File: config.mk
export PLATFORM = asap7
export DESIGN_NAME = sap_control_seq
export DESIGN_NICKNAME = d
export VERILOG_FILES = /design/src/rtl/sap_ctrl_pkg.sv /design/src/rtl/sap_control_seq_ring.sv /design/src/rtl/sap_control_seq.sv
export SDC_FILE = /design/constraint.sdc
export NUM_CORES = 1
export LEC_CHECK = 0
export BUFFER_PORTS_ARGS = -buffer_cell BUFx2_ASAP7_75t_R
export CORE_MARGIN = 1.2
export CORE_UTILIZATION = 51
export CORNER = BC
export DETAILED_ROUTE_END_ITERATION = 7
export HOLD_SLACK_MARGIN = 10.0
export PLACE_DENSITY_LB_ADDON = 0.15
export SLEW_MARGIN = 20
export SYNTH_ARGS = -nofsm -noshare
export SYNTH_HDL_FRONTEND = slang
export SYNTH_SLANG_ARGS = --single-unit
File: constraint.sdc
# times in ps, capacitances in fF
create_clock -name clk -period 230 [get_ports clk]
set_clock_uncertainty 10 [all_clocks]
set_input_delay 11.5 -clock clk [delete_from_list [all_inputs] [get_ports clk]]
set_output_delay 11.5 -clock clk [all_outputs]
set_load 1 [all_outputs]
File: src/rtl/sap_ctrl_pkg.sv
// Shared constants for the SAP control sequencer: opcodes, T-state
// encodings, control-word bit positions and the opcode classifier.
package sap_ctrl_pkg;

  // Opcode values as seen in the low four bits of the instruction register
  localparam logic [3:0] OP_LDA = 4'd0;
  localparam logic [3:0] OP_ADD = 4'd1;
  localparam logic [3:0] OP_SUB = 4'd2;
  localparam logic [3:0] OP_STA = 4'd3;
  localparam logic [3:0] OP_JMP = 4'd4;
  localparam logic [3:0] OP_JZ  = 4'd5;
  localparam logic [3:0] OP_JC  = 4'd6;
  localparam logic [3:0] OP_OUT = 4'd14;
  localparam logic [3:0] OP_HLT = 4'd15;

  // One-hot T-state encodings; all-zero means the sequence is halted
  localparam logic [5:0] T_NONE = 6'b000000;
  localparam logic [5:0] T1     = 6'b000001;
  localparam logic [5:0] T2     = 6'b000010;
  localparam logic [5:0] T3     = 6'b000100;
  localparam logic [5:0] T4     = 6'b001000;
  localparam logic [5:0] T5     = 6'b010000;
  localparam logic [5:0] T6     = 6'b100000;

  // Control-word bit positions
  localparam int CW_W  = 14;
  localparam int CW_CP = 0;
  localparam int CW_EP = 1;
  localparam int CW_LM = 2;
  localparam int CW_CE = 3;
  localparam int CW_LI = 4;
  localparam int CW_EI = 5;
  localparam int CW_LA = 6;
  localparam int CW_EA = 7;
  localparam int CW_SU = 8;
  localparam int CW_EU = 9;
  localparam int CW_LB = 10;
  localparam int CW_LO = 11;
  localparam int CW_WE = 12;
  localparam int CW_LP = 13;

  typedef logic [CW_W-1:0] ctrl_word_t;

  // Instruction classes after validity and feature filtering
  typedef enum logic [3:0] {
    I_LDA = 4'd0,
    I_ADD = 4'd1,
    I_SUB = 4'd2,
    I_STA = 4'd3,
    I_JMP = 4'd4,
    I_JZ  = 4'd5,
    I_JC  = 4'd6,
    I_OUT = 4'd7,
    I_HLT = 4'd8,
    I_NOP = 4'd9
  } instr_e;

  // Single-strobe control word
  function automatic ctrl_word_t cw_bit(input int idx);
    return ctrl_word_t'(1) << idx;
  endfunction

  // Map a raw opcode onto an instruction class; invalid or disabled
  // opcodes collapse to NOP
  function automatic instr_e decode_instr(input logic [3:0] op,
                                          input logic       valid,
                                          input logic       jumps);
    instr_e r;
    r = I_NOP;
    if (valid) begin
      case (op)
        OP_LDA:  r = I_LDA;
        OP_ADD:  r = I_ADD;
        OP_SUB:  r = I_SUB;
        OP_STA:  r = I_STA;
        OP_JMP:  r = jumps ? I_JMP : I_NOP;
        OP_JZ:   r = jumps ? I_JZ  : I_NOP;
        OP_JC:   r = jumps ? I_JC  : I_NOP;
        OP_OUT:  r = I_OUT;
        OP_HLT:  r = I_HLT;
        default: r = I_NOP;
      endcase
    end else begin
      r = I_NOP;
    end
    return r;
  endfunction

endpackage

File: src/rtl/sap_control_seq_ring.sv
// Six-state one-hot T-state ring. Freezes while run is low, returns early
// to T1 on last, and parks at all-zero on halt until clr.
module sap_tstate_ring
  import sap_ctrl_pkg::*;
(
  input  logic       clk,
  input  logic       clr,
  input  logic       run,
  input  logic       last,
  input  logic       halt,
  output logic [5:0] tstate
);

  logic [5:0] ring_r;

  // Advance, hold, short-cut or park the ring; clr always wins
  always_ff @(posedge clk) begin
    if (clr) begin
      ring_r <= T1;
    end else if (!run) begin
      ring_r <= ring_r;
    end else if (halt) begin
      ring_r <= T_NONE;
    end else if (last) begin
      ring_r <= T1;
    end else begin
      // Rotation of the all-zero halted state stays all-zero
      ring_r <= {ring_r[4:0], ring_r[5]};
    end
  end

  assign tstate = ring_r;

endmodule

File: src/rtl/sap_control_seq.sv
// Variable-length SAP control sequencer: decodes opcode and T-state into
// datapath strobes, gates them with run, and latches the halt condition.
module sap_control_seq
  import sap_ctrl_pkg::*;
#(
  parameter int OPW     = 4,
  parameter int EN_SKIP = 1,
  parameter int EN_JUMP = 1
) (
  input  logic           clk,
  input  logic           clr,
  input  logic [OPW-1:0] ireg,
  input  logic           zf,
  input  logic           cf,
  input  logic           run,
  output logic           cp,
  output logic           ep,
  output logic           lm,
  output logic           ce,
  output logic           li,
  output logic           ei,
  output logic           la,
  output logic           ea,
  output logic           su,
  output logic           eu,
  output logic           lb,
  output logic           lo,
  output logic           we,
  output logic           lp,
  output logic [5:0]     tstate,
  output logic           halted
);

  logic       op_valid;
  instr_e     instr;
  ctrl_word_t cw;
  ctrl_word_t cw_out;
  logic       last_hit;
  logic       halt_hit;
  logic       ring_last;
  logic       halt_set;
  logic       halted_r;
  logic [5:0] ring_state;

  // Any set bit above the 4-bit opcode field makes the opcode a NOP
  assign op_valid = ((ireg >> 4) == '0);
  assign instr    = decode_instr(ireg[3:0], op_valid, (EN_JUMP != 0));

  // Control-word decode from T-state, instruction class and flags
  always_comb begin
    cw       = '0;
    last_hit = 1'b0;
    halt_hit = 1'b0;
    case (ring_state)
      T1: cw = cw_bit(CW_EP) | cw_bit(CW_LM);
      T2: cw = cw_bit(CW_CP);
      T3: cw = cw_bit(CW_CE) | cw_bit(CW_LI);
      T4: begin
        case (instr)
          I_LDA, I_ADD, I_STA: cw = cw_bit(CW_LM) | cw_bit(CW_EI);
          I_SUB: cw = cw_bit(CW_LM) | cw_bit(CW_EI) | cw_bit(CW_SU);
          I_JMP: begin
            cw       = cw_bit(CW_EI) | cw_bit(CW_LP);
            last_hit = 1'b1;
          end
          I_JZ: begin
            if (zf) begin
              cw = cw_bit(CW_EI) | cw_bit(CW_LP);
            end else begin
              cw = '0;
            end
            last_hit = 1'b1;
          end
          I_JC: begin
            if (cf) begin
              cw = cw_bit(CW_EI) | cw_bit(CW_LP);
            end else begin
              cw = '0;
            end
            last_hit = 1'b1;
          end
          I_OUT: begin
            cw       = cw_bit(CW_EA) | cw_bit(CW_LO);
            last_hit = 1'b1;
          end
          I_HLT: halt_hit = 1'b1;
          default: last_hit = 1'b1;
        endcase
      end
      T5: begin
        case (instr)
          I_LDA: begin
            cw       = cw_bit(CW_CE) | cw_bit(CW_LA);
            last_hit = 1'b1;
          end
          I_ADD: cw = cw_bit(CW_CE) | cw_bit(CW_LB);
          I_SUB: cw = cw_bit(CW_CE) | cw_bit(CW_LB) | cw_bit(CW_SU);
          I_STA: begin
            cw       = cw_bit(CW_EA) | cw_bit(CW_WE);
            last_hit = 1'b1;
          end
          default: cw = '0;
        endcase
      end
      T6: begin
        case (instr)
          I_ADD:   cw = cw_bit(CW_LA) | cw_bit(CW_EU);
          I_SUB:   cw = cw_bit(CW_LA) | cw_bit(CW_EU) | cw_bit(CW_SU);
          default: cw = '0;
        endcase
        last_hit = 1'b1;
      end
      default: cw = '0;
    endcase
  end

  // Legacy mode never shortens an instruction; T6 wraps by rotation
  assign ring_last = last_hit && (EN_SKIP != 0);
  // A frozen T4 of HLT must not halt until run returns
  assign halt_set  = run && halt_hit;

  sap_tstate_ring u_ring (
    .clk    (clk),
    .clr    (clr),
    .run    (run),
    .last   (ring_last),
    .halt   (halt_hit),
    .tstate (ring_state)
  );

  // Halt flag: set on the T4 edge of HLT, cleared only by clr
  always_ff @(posedge clk) begin
    if (clr) begin
      halted_r <= 1'b0;
    end else if (halt_set) begin
      halted_r <= 1'b1;
    end else begin
      halted_r <= halted_r;
    end
  end

  // Strobes are silenced while frozen or halted
  assign cw_out = (run && !halted_r) ? cw : '0;

  assign cp     = cw_out[CW_CP];
  assign ep     = cw_out[CW_EP];
  assign lm     = cw_out[CW_LM];
  assign ce     = cw_out[CW_CE];
  assign li     = cw_out[CW_LI];
  assign ei     = cw_out[CW_EI];
  assign la     = cw_out[CW_LA];
  assign ea     = cw_out[CW_EA];
  assign su     = cw_out[CW_SU];
  assign eu     = cw_out[CW_EU];
  assign lb     = cw_out[CW_LB];
  assign lo     = cw_out[CW_LO];
  assign we     = cw_out[CW_WE];
  assign lp     = cw_out[CW_LP];
  assign tstate = ring_state;
  assign halted = halted_r;

endmodule

# After elaboration in Yosys (flattened, before gate mapping)
# Memory sizes are Yosys's and may differ from the RTL's.
# Index checks and enable logic that the tools add are counted.
[totals]
register_bits = 7
rom_bits = 64
inputBits = 9
output_inout_bits = 21
elab_cells = 38
memories = 1
[classes]
eq_ne = 14
mux = 14
reduce_logical = 7
[mem_list]
columns = ["memory", "depth", "word_bits", "read_ports", "rd_ports_with_merged_regs", "write_ports", "line", "text"]
rows = [
  ["(no name shown)", 16, 4, 1, 0, 0, "sap_ctrl_pkg.sv:71", "case (op)"],
]
[op_table]
columns = ["cell", "count"]
rows = [
  ["$pmux W14 S6", 2],
  ["$pmux W13 S4", 1],
  ["$mux W14", 3],
  ["$pmux W10 S2", 1],
  ["$eq A4 B3 Y1 const B", 4],
  ["$mux W6", 2],
  ["$eq A4 B2 Y1 const B", 2],
  ["$eq A6 B1 Y1 const B", 1],
  ["$eq A6 B2 Y1 const B", 1],
  ["$eq A6 B3 Y1 const B", 1],
  ["$eq A6 B4 Y1 const B", 1],
  ["$eq A6 B5 Y1 const B", 1],
  ["$eq A6 B6 Y1 const B", 1],
  ["$reduce_or A5 Y1", 1],
  ["$eq A4 B1 Y1 const B", 1],
  ["$eq A4 B4 Y1 const B", 1],
  ["$logic_not A4 Y1", 1],
  ["$mux W1", 4],
  ["$pmux W1 S3", 1],
  ["$reduce_or A3 Y1", 1],
  ["$logic_and A1 B1 Y1", 2],
  ["$reduce_or A2 Y1", 1],
  ["$logic_not A1 Y1", 1],
]

# Longest topological paths before layout
# Gate-level depths: netlist of the first run.
# An unclocked memory read counts as a cell.
[depth]
depth_word = 7
mapped_depth = 6
ltp_nobuf = 5

# Modules after synthesis
# From an unflattened synthesis of the first run, not the netlist that was laid out.
[unflattened]
hier_cells = 100
area_unflattened_um2 = 10.848
[modules_own_cells]
columns = ["mod", "instances", "cells_per_inst", "area_per_inst_um2", "seq_area_each_um2"]
rows = [
  ["sap_control_seq", 1, 67, 6.663, 0.292],
  ["sap_tstate_ring", 1, 33, 4.184, 1.750],
]

# Least setup slack after synthesis of the first run
# No wires, ideal clock.
[synth_timing]
path_type = "reg-to-reg"
start = "register u_ring.ring_r[3] (netlist: u_ring.tstate[3])"
end = "register u_ring.ring_r[0] (netlist: u_ring.tstate[0])"
setup_time_ps = 15.0
arrival_time_ps = 161.2
required_ps = 205.0
slack_ps = 43.8
path_stages_with_launch = 7
path_buffers = 1
period_less_slack_ps = 186.2
path_cell_list = "DFFHQNx1 > BUFx6f > AND4x1 > AND4x1 > AND3x1 > OR3x2 > OA21x2"
[synth_via]
elab_chain_len = 4
elab_cells_between_ends = 7
classes_between = "eq/ne (3); mux (4)"
[synth_lines]
columns = ["element", "line", "text"]
rows = [
  ["from (decl)", "sap_control_seq_ring.sv:14", "logic [5:0] ring_r;"],
  ["from (signal assigned)", "sap_control_seq_ring.sv:21", "ring_r <= ring_r;"],
  ["from (signal assigned)", "sap_control_seq_ring.sv:28", "ring_r <= {ring_r[4:0], ring_r[5]};"],
  ["$eq A6 B6 Y1 (tied with other cells)", "sap_control_seq.sv:54", "case (ring_state)"],
  ["$pmux W1 S3", "sap_control_seq.sv:54", ""],
  ["$mux W6", "sap_control_seq_ring.sv:24", "end else if (last) begin"],
  ["$mux W6 *", "sap_control_seq_ring.sv:22", "end else if (halt) begin"],
]
# Mark *: on every way between the ends. The rest lies on a longest branch, timed or not.
# A chain may end at the register's enable or synchronous reset.

# Final worst setup path of the first run
[layout_timing]
start = "register u_ring.ring_r[3] (netlist: u_ring.tstate[3])"
end = "output port la"
[layout_via]
elab_chain_len = 3
elab_cells_between_ends = 8
classes_between = "eq/ne (6); mux (2)"
[layout_lines]
columns = ["element", "line", "text"]
rows = [
  ["$eq A6 B6 Y1 (tied with other cells)", "sap_control_seq.sv:54", ""],
  ["$pmux W14 S6 *", "sap_control_seq.sv:54", ""],
  ["$mux W14 *", "sap_control_seq.sv:143", "assign cw_out = (run && !halted_r) ? cw : '0;"],
  ["to (decl)", "sap_control_seq.sv:22", "output logic la,"],
]
# Marks and branches as above.

==> run summary, run 1 <==
port buffer count: 29
CP startpoint kind: register
Req. time, crit path: 209 ps
placer congestion estimate: 0.490
Leakage: 10.6 nW
M3 usage: 0.112
share of cells above drive strength 1: 0.554
largest net degree at the start of global routing: 13
Area growth syn-to-layout: 28.3%
hold crit path type: input port to register
CP Max Fanout: 8
setup violators final: 0
Crit-path slowest cell: DFFHQNx2
worst rel slew slack: 0.884
gate count of the mapped netlist: 105
M4 global-route usage: 0.0289
die extent in y: 7.14 um
Max Fclk: 4.41 GHz
Initial Util: 0.532
DRC: 0
Max H-tree Level: 1
post-DR wirelength/cell: 1.49 um
clock latency on the worst-skew pair: 29 ps
first-pass GRT wire length: 416 um
Cell Pwr Density: 11500 nW/um2
critical path's largest stage delay: 54 ps
DIE WIDTH: 7.14 um
Period Utilization, post-route: 0.985
Synth area leaders: DFFHQNx1 (18%), AND3x1 (8.4%), AO21x1 (7.6%)
syn nets: 114
TritonCTS sink count: 7
syn_area_per_cell: 0.109 um2
FP Rows: 17
fin crit period: 227 ps
hold_sp: clr
TritonCTS clock tree: done
Post-Syn Area: 11.5 um2
fin area: 14.7 um2
Worst-Margin Slew: 37.2 ps
clk slew on worst S/H paths: 13 ps
Hold WS: 11.2 ps
max cap viols: 0
final wirelength: 257 um
sequential fraction of the synthesis area: 0.178
Via density: 6.67
drt first-iter violations: 42
total global routing track utilization: 0.0622
clk buf depth: 2
placed cell areas: 13.7 um2
number of antenna diodes: 0
fin util: 0.683
Detail Route Antenna Nets: 0
nets: 149
Top Ports: 30
DP HPWL: 201 um
TritonRoute pass-1 iters: 2
Max VDD drop: 5.86 mV
GR Util M2: 0.144
crit-path cells: XOR2x2, OA211x2, OA211x2, OA211x2, AND2x2, BUFx2
cell taking the most area after synthesis: DFFHQNx1
Synth top area share: 0.178
Crit path top cell by count: OA211x2
Crit Reg-Reg Startpoint: u_ring.tstate[3]
Synth top cells by count: AND3x1 (11), INVx1 (11), AO21x1 (10)
#FFs+latches synth: 7
status: complete, no violations
synth warn: 1
predominant post-synthesis flop cell: DFFHQNx1
Root Driver: BUFx2
crit path from: u_ring.tstate[3]
Final Max Tran Viols: 0
CORE AREA: 21.6 um2
peak-usage layer in the global routing report: M2
Worst Path Arrival: 205 ps
Vias: 1154
number of CTS-inserted buffers: 3
Filler cells: 126
RSZ-0062 raised after global routing: true
crit path kind: register to primary output
area of the die: 51.0 um2
Async SR Flop Fraction: 0
total grt overflow: 0
Setup crit end kind: primary output
number of global-route vias before repair: 959
final hold vios: 0
Synth cell types: 25
==> cell families after synthesis <==
logic type | Yosys count | share of synthesized area
and+or+nand+nor | 54 | 0.457
AOI/OAI and AO/OA | 22 | 0.196
buffers and inverters | 20 | 0.141
DFF | 7 | 0.178
xor gates and xnor gates | 2 | 0.0280
==> repair_timing <==
item,4_1_cts,5_1_grt
hold buffers,5,0
setup buffers,0,2
endpoints found under the setup margin,3,3
endpoints found under the hold margin,6,0
gates resized for setup,2,2
==> sequential cells by signal (all words and copies together) (netlist names) <==
name,count
halted,1
u_ring.tstate,6
==> path summary, 6_finish.rpt <==
kind | cells past startpoint | slack [ps] | endpoint
setup / recovery | 6 | 3 | la
hold / removal | 4 | 11 | u_ring.tstate[5]
setup reg to reg | 5 | 39 | u_ring.tstate[0]
hold reg to reg | 3 | 48 | halted
==> per-layer routing <==
layer / share of wire / wire length (um)
M7: 0 / 0
M6: 0 / 0
M5: 0.035 / 9
M4: 0.12 / 31
M3: 0.48 / 123
M2: 0.36 / 92
==> area by class of cell <==
type | instances | area [um2] | area share
timing repair buffer | 38 | 2.83 | 0.192
sequential | 7 | 2.10 | 0.143
inverter | 12 | 0.539 | 0.0366
tap | 34 | 0.991 | 0.0673
multi-input combinational | 78 | 7.81 | 0.531
clock buffer | 4 | 0.452 | 0.0307
==> worst max-delay path, delay by kind of cell, from the launching register on <==
kind / cells / cell delay, ps
compound gates: 3 / 66
buf+inv: 1 / 13
simple gates: 1 / 15
flops: 1 / 54
xor+xnor: 1 / 26
==> metrics by stage <==
| stage | setup WS (ps) | TNS (ps) | total power [mW] | cells |
|---|---|---|---|---|
| finish | 3.35 | 0 | 0.169 | 173 |
| global placement | 29.3 | 0 | 0.101 | 162 |
| floorplan | 43.8 | 0 | 0.0944 | 105 |
| detailed placement | 27.8 | 0 | 0.102 | 162 |
| global route | -1.02 | -1.45 | 0.174 | 173 |
| CTS | 1.21 | 0 | 0.168 | 171 |
==> cell usage in the layout (no fill, tap or decap) <==
cell type / count
BUFx3: 4
OR2x2: 1
AND5x1: 3
AND3x2: 2
BUFx12: 1
INVx2: 1
AND2x2: 7
OA211x2: 7
AND4x2: 4
NAND2x1: 5
NOR2x1: 5
AND2x4: 1
AND3x1: 11
OR4x1: 1
OR2x6: 1
BUFx2: 37
DFFHQNx1: 3
AO21x1: 10
DFFHQNx2: 4
INVx1: 11
OR3x2: 3
OR3x1: 4
OA21x2: 2
XOR2x2: 2
OAI21x1: 2
AND4x1: 6
AO32x1: 1
==> power breakdown <==
part           internal (mW)  switching [mW]  leakage (nW)  total (mW)
combinational         0.0256          0.0247          8.94      0.0503
clock                 0.0464          0.0195         0.359      0.0660
sequential            0.0492         0.00396          1.28      0.0531
No activity file was read; power rests on OpenSTA's default activity.
==> inputs of run 2 (changes only) <==
--- a/config.mk
+++ b/config.mk
@@ -11,7 +11,7 @@
 export CORNER = BC
 export DETAILED_ROUTE_END_ITERATION = 7
 export HOLD_SLACK_MARGIN = 10.0
-export PLACE_DENSITY_LB_ADDON = 0.15
+export PLACE_DENSITY = 0.81
 export SLEW_MARGIN = 20
 export SYNTH_ARGS = -nofsm -noshare
 export SYNTH_HDL_FRONTEND = slang
==> run summary, run 2 (synthesis results as in run 1) <==
Root Driver: BUFx2
status: complete, no violations
R2R setup slack: 42 ps
nets: 147
Worst Hold End: u_ring.tstate[4]
share of cells above drive strength 1: 0.547
RR Endpoint: u_ring.tstate[0]
die extent in y: 7.14 um
Max H-tree Level: 1
Area growth syn-to-layout: 25.4%
hold_sp: clr
Filler cells: 136
Max VDD drop: 2.29 mV
Max Fclk: 4.44 GHz
Period Utilization, post-route: 0.980
clock latency on the worst-skew pair: 28 ps
total power draw: 0.143 mW
area of the die: 51.0 um2
number of antenna diodes: 0
total global routing track utilization: 0.0615
post-DR wirelength/cell: 1.51 um
Setup crit end kind: primary output
Crit Reg-Reg Startpoint: u_ring.tstate[5]
drt first-iter violations: 42
Vias: 1097
final hold vios: 0
port buffer count: 29
first-pass GRT wire length: 416 um
Req. time, crit path: 209 ps
M4 WL: 18 um
crit path kind: register to primary output
max cap viols: 0
DP HPWL: 207 um
Final Max Tran Viols: 0
M3 WL: 129 um
CP startpoint kind: register
post-placement cell count: 162
worst r2r path cells: 5
worst hold path cell count: 4
TritonCTS sink count: 7
final setup TNS: 0 ps
clk buf depth: 2
M3 usage: 0.123
Worst Path Arrival: 204 ps
most frequent cells in the layout: BUFx2 (38), INVx1 (11), AND3x1 (11)
routed length on M2: 91 um
number of CTS-inserted buffers: 3
fin crit period: 225 ps
Crit path top cell by count: AND4x1
total grt overflow: 0
setup violators final: 0
placer congestion estimate: 0.467
largest net degree at the start of global routing: 13
most common cell after layout, fill and taps aside: BUFx2
Crit-path slowest cell: DFFHQNx2
Detail Route Antenna Nets: 0
DIE WIDTH: 7.14 um
GR Util M2: 0.129
DRC: 0
worst rel slew slack: 0.887
FP Rows: 17
hold crit path type: input port to register
crit-path cells: AND4x1, AND4x1, AND4x2, OR2x6, BUFx2
clk slew on worst S/H paths: 12 ps
TritonCTS clock tree: done
critical path's largest stage delay: 54 ps
final wirelength: 258 um
M4 global-route usage: 0.0165
non-filler cells, final: 171
TritonRoute pass-1 iters: 4
peak-usage layer in the global routing report: M2
Cell Pwr Density: 9960 nW/um2
max reg flops: 6
Via density: 6.42
number of global-route vias before repair: 1036
CP Max Fanout: 9
Initial Util: 0.532
Top Ports: 30
Worst-Margin Slew: 36.2 ps
Leakage: 10.1 nW
CORE AREA: 21.6 um2
[run 2: per-stage QoR]
step           worst slack, ps   util  hold slack [ps]  cell area [um2]
3_3_place_gp              29.6  0.634             27.5             13.7
2_1_floorplan             43.8      -             7.52             11.5
6_report                  4.64  0.667             10.3             14.4
5_1_grt                -0.0858  0.667             11.5             14.4
3_5_place_dp              27.8  0.634             27.7             13.7
4_1_cts                   3.76  0.663             10.3             14.3
[run 2: metal layers]
metal  vias up  share of wire
M1         440              -
M2         573           0.35
M3          63           0.50
M4          21          0.070
M5           0          0.070
M6           0              0
M7           -              0
[run 2: worst max-delay path: cells and delay by family, from the launching register on]
family                 cells  cell delay [ps]
AND/OR/NAND/NOR            4              108
buffers and inverters      1               12
flip-flops                 1               54
[run 2: what timing repair did]
action / in CTS / in global routing
hold buffers: 4 / 0
setup endpoints to repair: 3 / 3
resized for setup: 2 / 2
hold endpoints to repair: 6 / 0
setup buffers: 0 / 1
[run 2: where the power goes]
| part | switching (mW) | leakage (nW) | internal (mW) |
|---|---|---|---|
| Combinational | 0.0248 | 8.69 | 0.0249 |
| Sequential | 0.00360 | 1.28 | 0.0492 |
| Clock | 0.0178 | 0.174 | 0.0229 |
[run 2: final cells by class]
| type | count | area [um2] | share of cell area |
|---|---|---|---|
| multi-input cells | 78 | 7.81 | 0.543 |
| repair buffers | 36 | 2.65 | 0.184 |
| flip-flops and latches | 7 | 2.10 | 0.146 |
| well taps | 34 | 0.991 | 0.0689 |
| inverters | 12 | 0.539 | 0.0375 |
| clock buffers | 4 | 0.292 | 0.0203 |
[run 2: worst max-delay path by stage]
stage / cells after the start / slack (ps) / to / startpoint
after floorplan: 6 / 44 / u_ring.tstate[0] / u_ring.tstate[3]
after global placement: 6 / 30 / la / u_ring.tstate[3]
after detailed placement: 6 / 28 / la / u_ring.tstate[3]
after CTS: 6 / 4 / ea / u_ring.tstate[1]
after global routing: 5 / -0.09 / ea / u_ring.tstate[5]
final: 5 / 5 / ea / u_ring.tstate[5]
==> inputs of run 3 (changes only) <==
--- a/config.mk
+++ b/config.mk
@@ -12,6 +12,7 @@
 export DETAILED_ROUTE_END_ITERATION = 7
 export HOLD_SLACK_MARGIN = 10.0
 export PLACE_DENSITY = 0.81
+export SETUP_SLACK_MARGIN = 15.0
 export SLEW_MARGIN = 20
 export SYNTH_ARGS = -nofsm -noshare
 export SYNTH_HDL_FRONTEND = slang
==> run summary, run 3 (synthesis results as in run 1) <==
status: complete, no violations
number of global-route vias before repair: 1061
TritonCTS clock tree: done
port buffer count: 29
number of CTS-inserted buffers: 3
worst rel slew slack: 0.885
Root Driver: BUFx2
nets: 153
fin crit period: 222 ps
final wirelength: 272 um
non-filler cells, final: 177
Period Utilization, post-route: 0.965
post-placement cell count: 162
number of antenna diodes: 0
Cell Pwr Density: 9720 nW/um2
crit path from: u_ring.tstate[5]
crit path kind: register to primary output
Final Max Tran Viols: 0
Crit Reg-Reg Startpoint: u_ring.tstate[3]
CP startpoint kind: register
DIE WIDTH: 7.14 um
max reg flops: 6
final setup TNS: 0 ps
most frequent cells in the layout: BUFx2 (32), BUFx3 (13), INVx1 (11), AND3x1 (11), AO21x1 (10)
Worst-Margin Slew: 36.7 ps
R2R setup slack: 43 ps
Area growth syn-to-layout: 31.4%
area of the die: 51.0 um2
worst setup margin: 8.07 ps
clk buf depth: 2
CORE AREA: 21.6 um2
Max Fclk: 4.51 GHz
fin area: 15.1 um2
hold_sp: clr
max cap viols: 0
pre-CTS setup slack: 27.8 ps
Via density: 6.40
Setup crit end kind: primary output
placed cell areas: 13.7 um2
RSZ-0062 raised after global routing: true
DP HPWL: 207 um
setup violators final: 0
Worst Path Arrival: 200 ps
Initial Util: 0.532
clock latency on the worst-skew pair: 28 ps
final hold vios: 0
total global routing track utilization: 0.0654
Vias: 1132
total power draw: 0.147 mW
worst r2r path cells: 5
worst hold path cell count: 4
DRC: 0
CP Max Fanout: 7
Max VDD drop: 2.36 mV
largest net degree at the start of global routing: 13
Max H-tree Level: 1
Top Ports: 30
share of cells above drive strength 1: 0.573
fin util: 0.699
TritonCTS sink count: 7
post-DR wirelength/cell: 1.54 um
placer congestion estimate: 0.467
clk slew on worst S/H paths: 12 ps
Hold WS: 10.6 ps
Req. time, crit path: 209 ps
drt first-iter violations: 39
Detail Route Antenna Nets: 0
Leakage: 11.2 nW
most common cell after layout, fill and taps aside: BUFx2
TritonRoute pass-1 iters: 4
die extent in y: 7.14 um
hold crit path type: input port to register
first-pass GRT wire length: 440 um
total grt overflow: 0
FP Rows: 17
==> run 3: cell types whose count changed in the layout (fill, tap and decap cells not counted), sizes merged <==
| cell | before | now |
|---|---|---|
| BUF | 40 | 46 |
==> run 3: what timing repair did <==
item	4_1_cts	5_1_grt
cloned	0	0
setup endpoints to repair	7	5
setup buffers	4	3
hold buffers	4	0
hold endpoints to repair	4	0
pin swaps	5	8
gates resized for setup	7	4
==> run 3: final cells by class <==
cell class	instances	area [um2]
Tap cell	34	0.991
Sequential cell	7	2.10
Clock buffer	4	0.292
Timing Repair Buffer	42	3.32
Fill cell	121	6.49
Inverter	12	0.539
Multi-Input combinational cell	78	7.83
==> run 3: where the power goes <==
group,leakage (nW),internal (mW),switching (mW)
Clock,0.174,0.0229,0.0178
Combinational,9.72,0.0273,0.0260
Sequential,1.28,0.0492,0.00328
Total,11.2,0.0995,0.0471
==> run 3: worst paths after layout <==
check / to
hold reg to reg: halted
hold / removal: u_ring.tstate[4]
setup reg to reg: u_ring.tstate[0]
setup / recovery: la
==> run 3: per-layer routing <==
layer / routed length, um / vias to the layer above / GRT usage
M1: - / 452 / -
M2: 97 / 591 / 0.133
M3: 137 / 68 / 0.136
M4: 19 / 21 / 0.0165
M5: 18 / 0 / 0.0314
M6: 0 / 0 / 0
M7: 0 / - / 0
==> run 3: critical path: stages (launching register included) <==
cell and delay, ps:
DFFHQNx2 52, XOR2x2 26, OA211x2 22, OA211x2 22
OA211x2 23, AND2x2 15, BUFx3 12
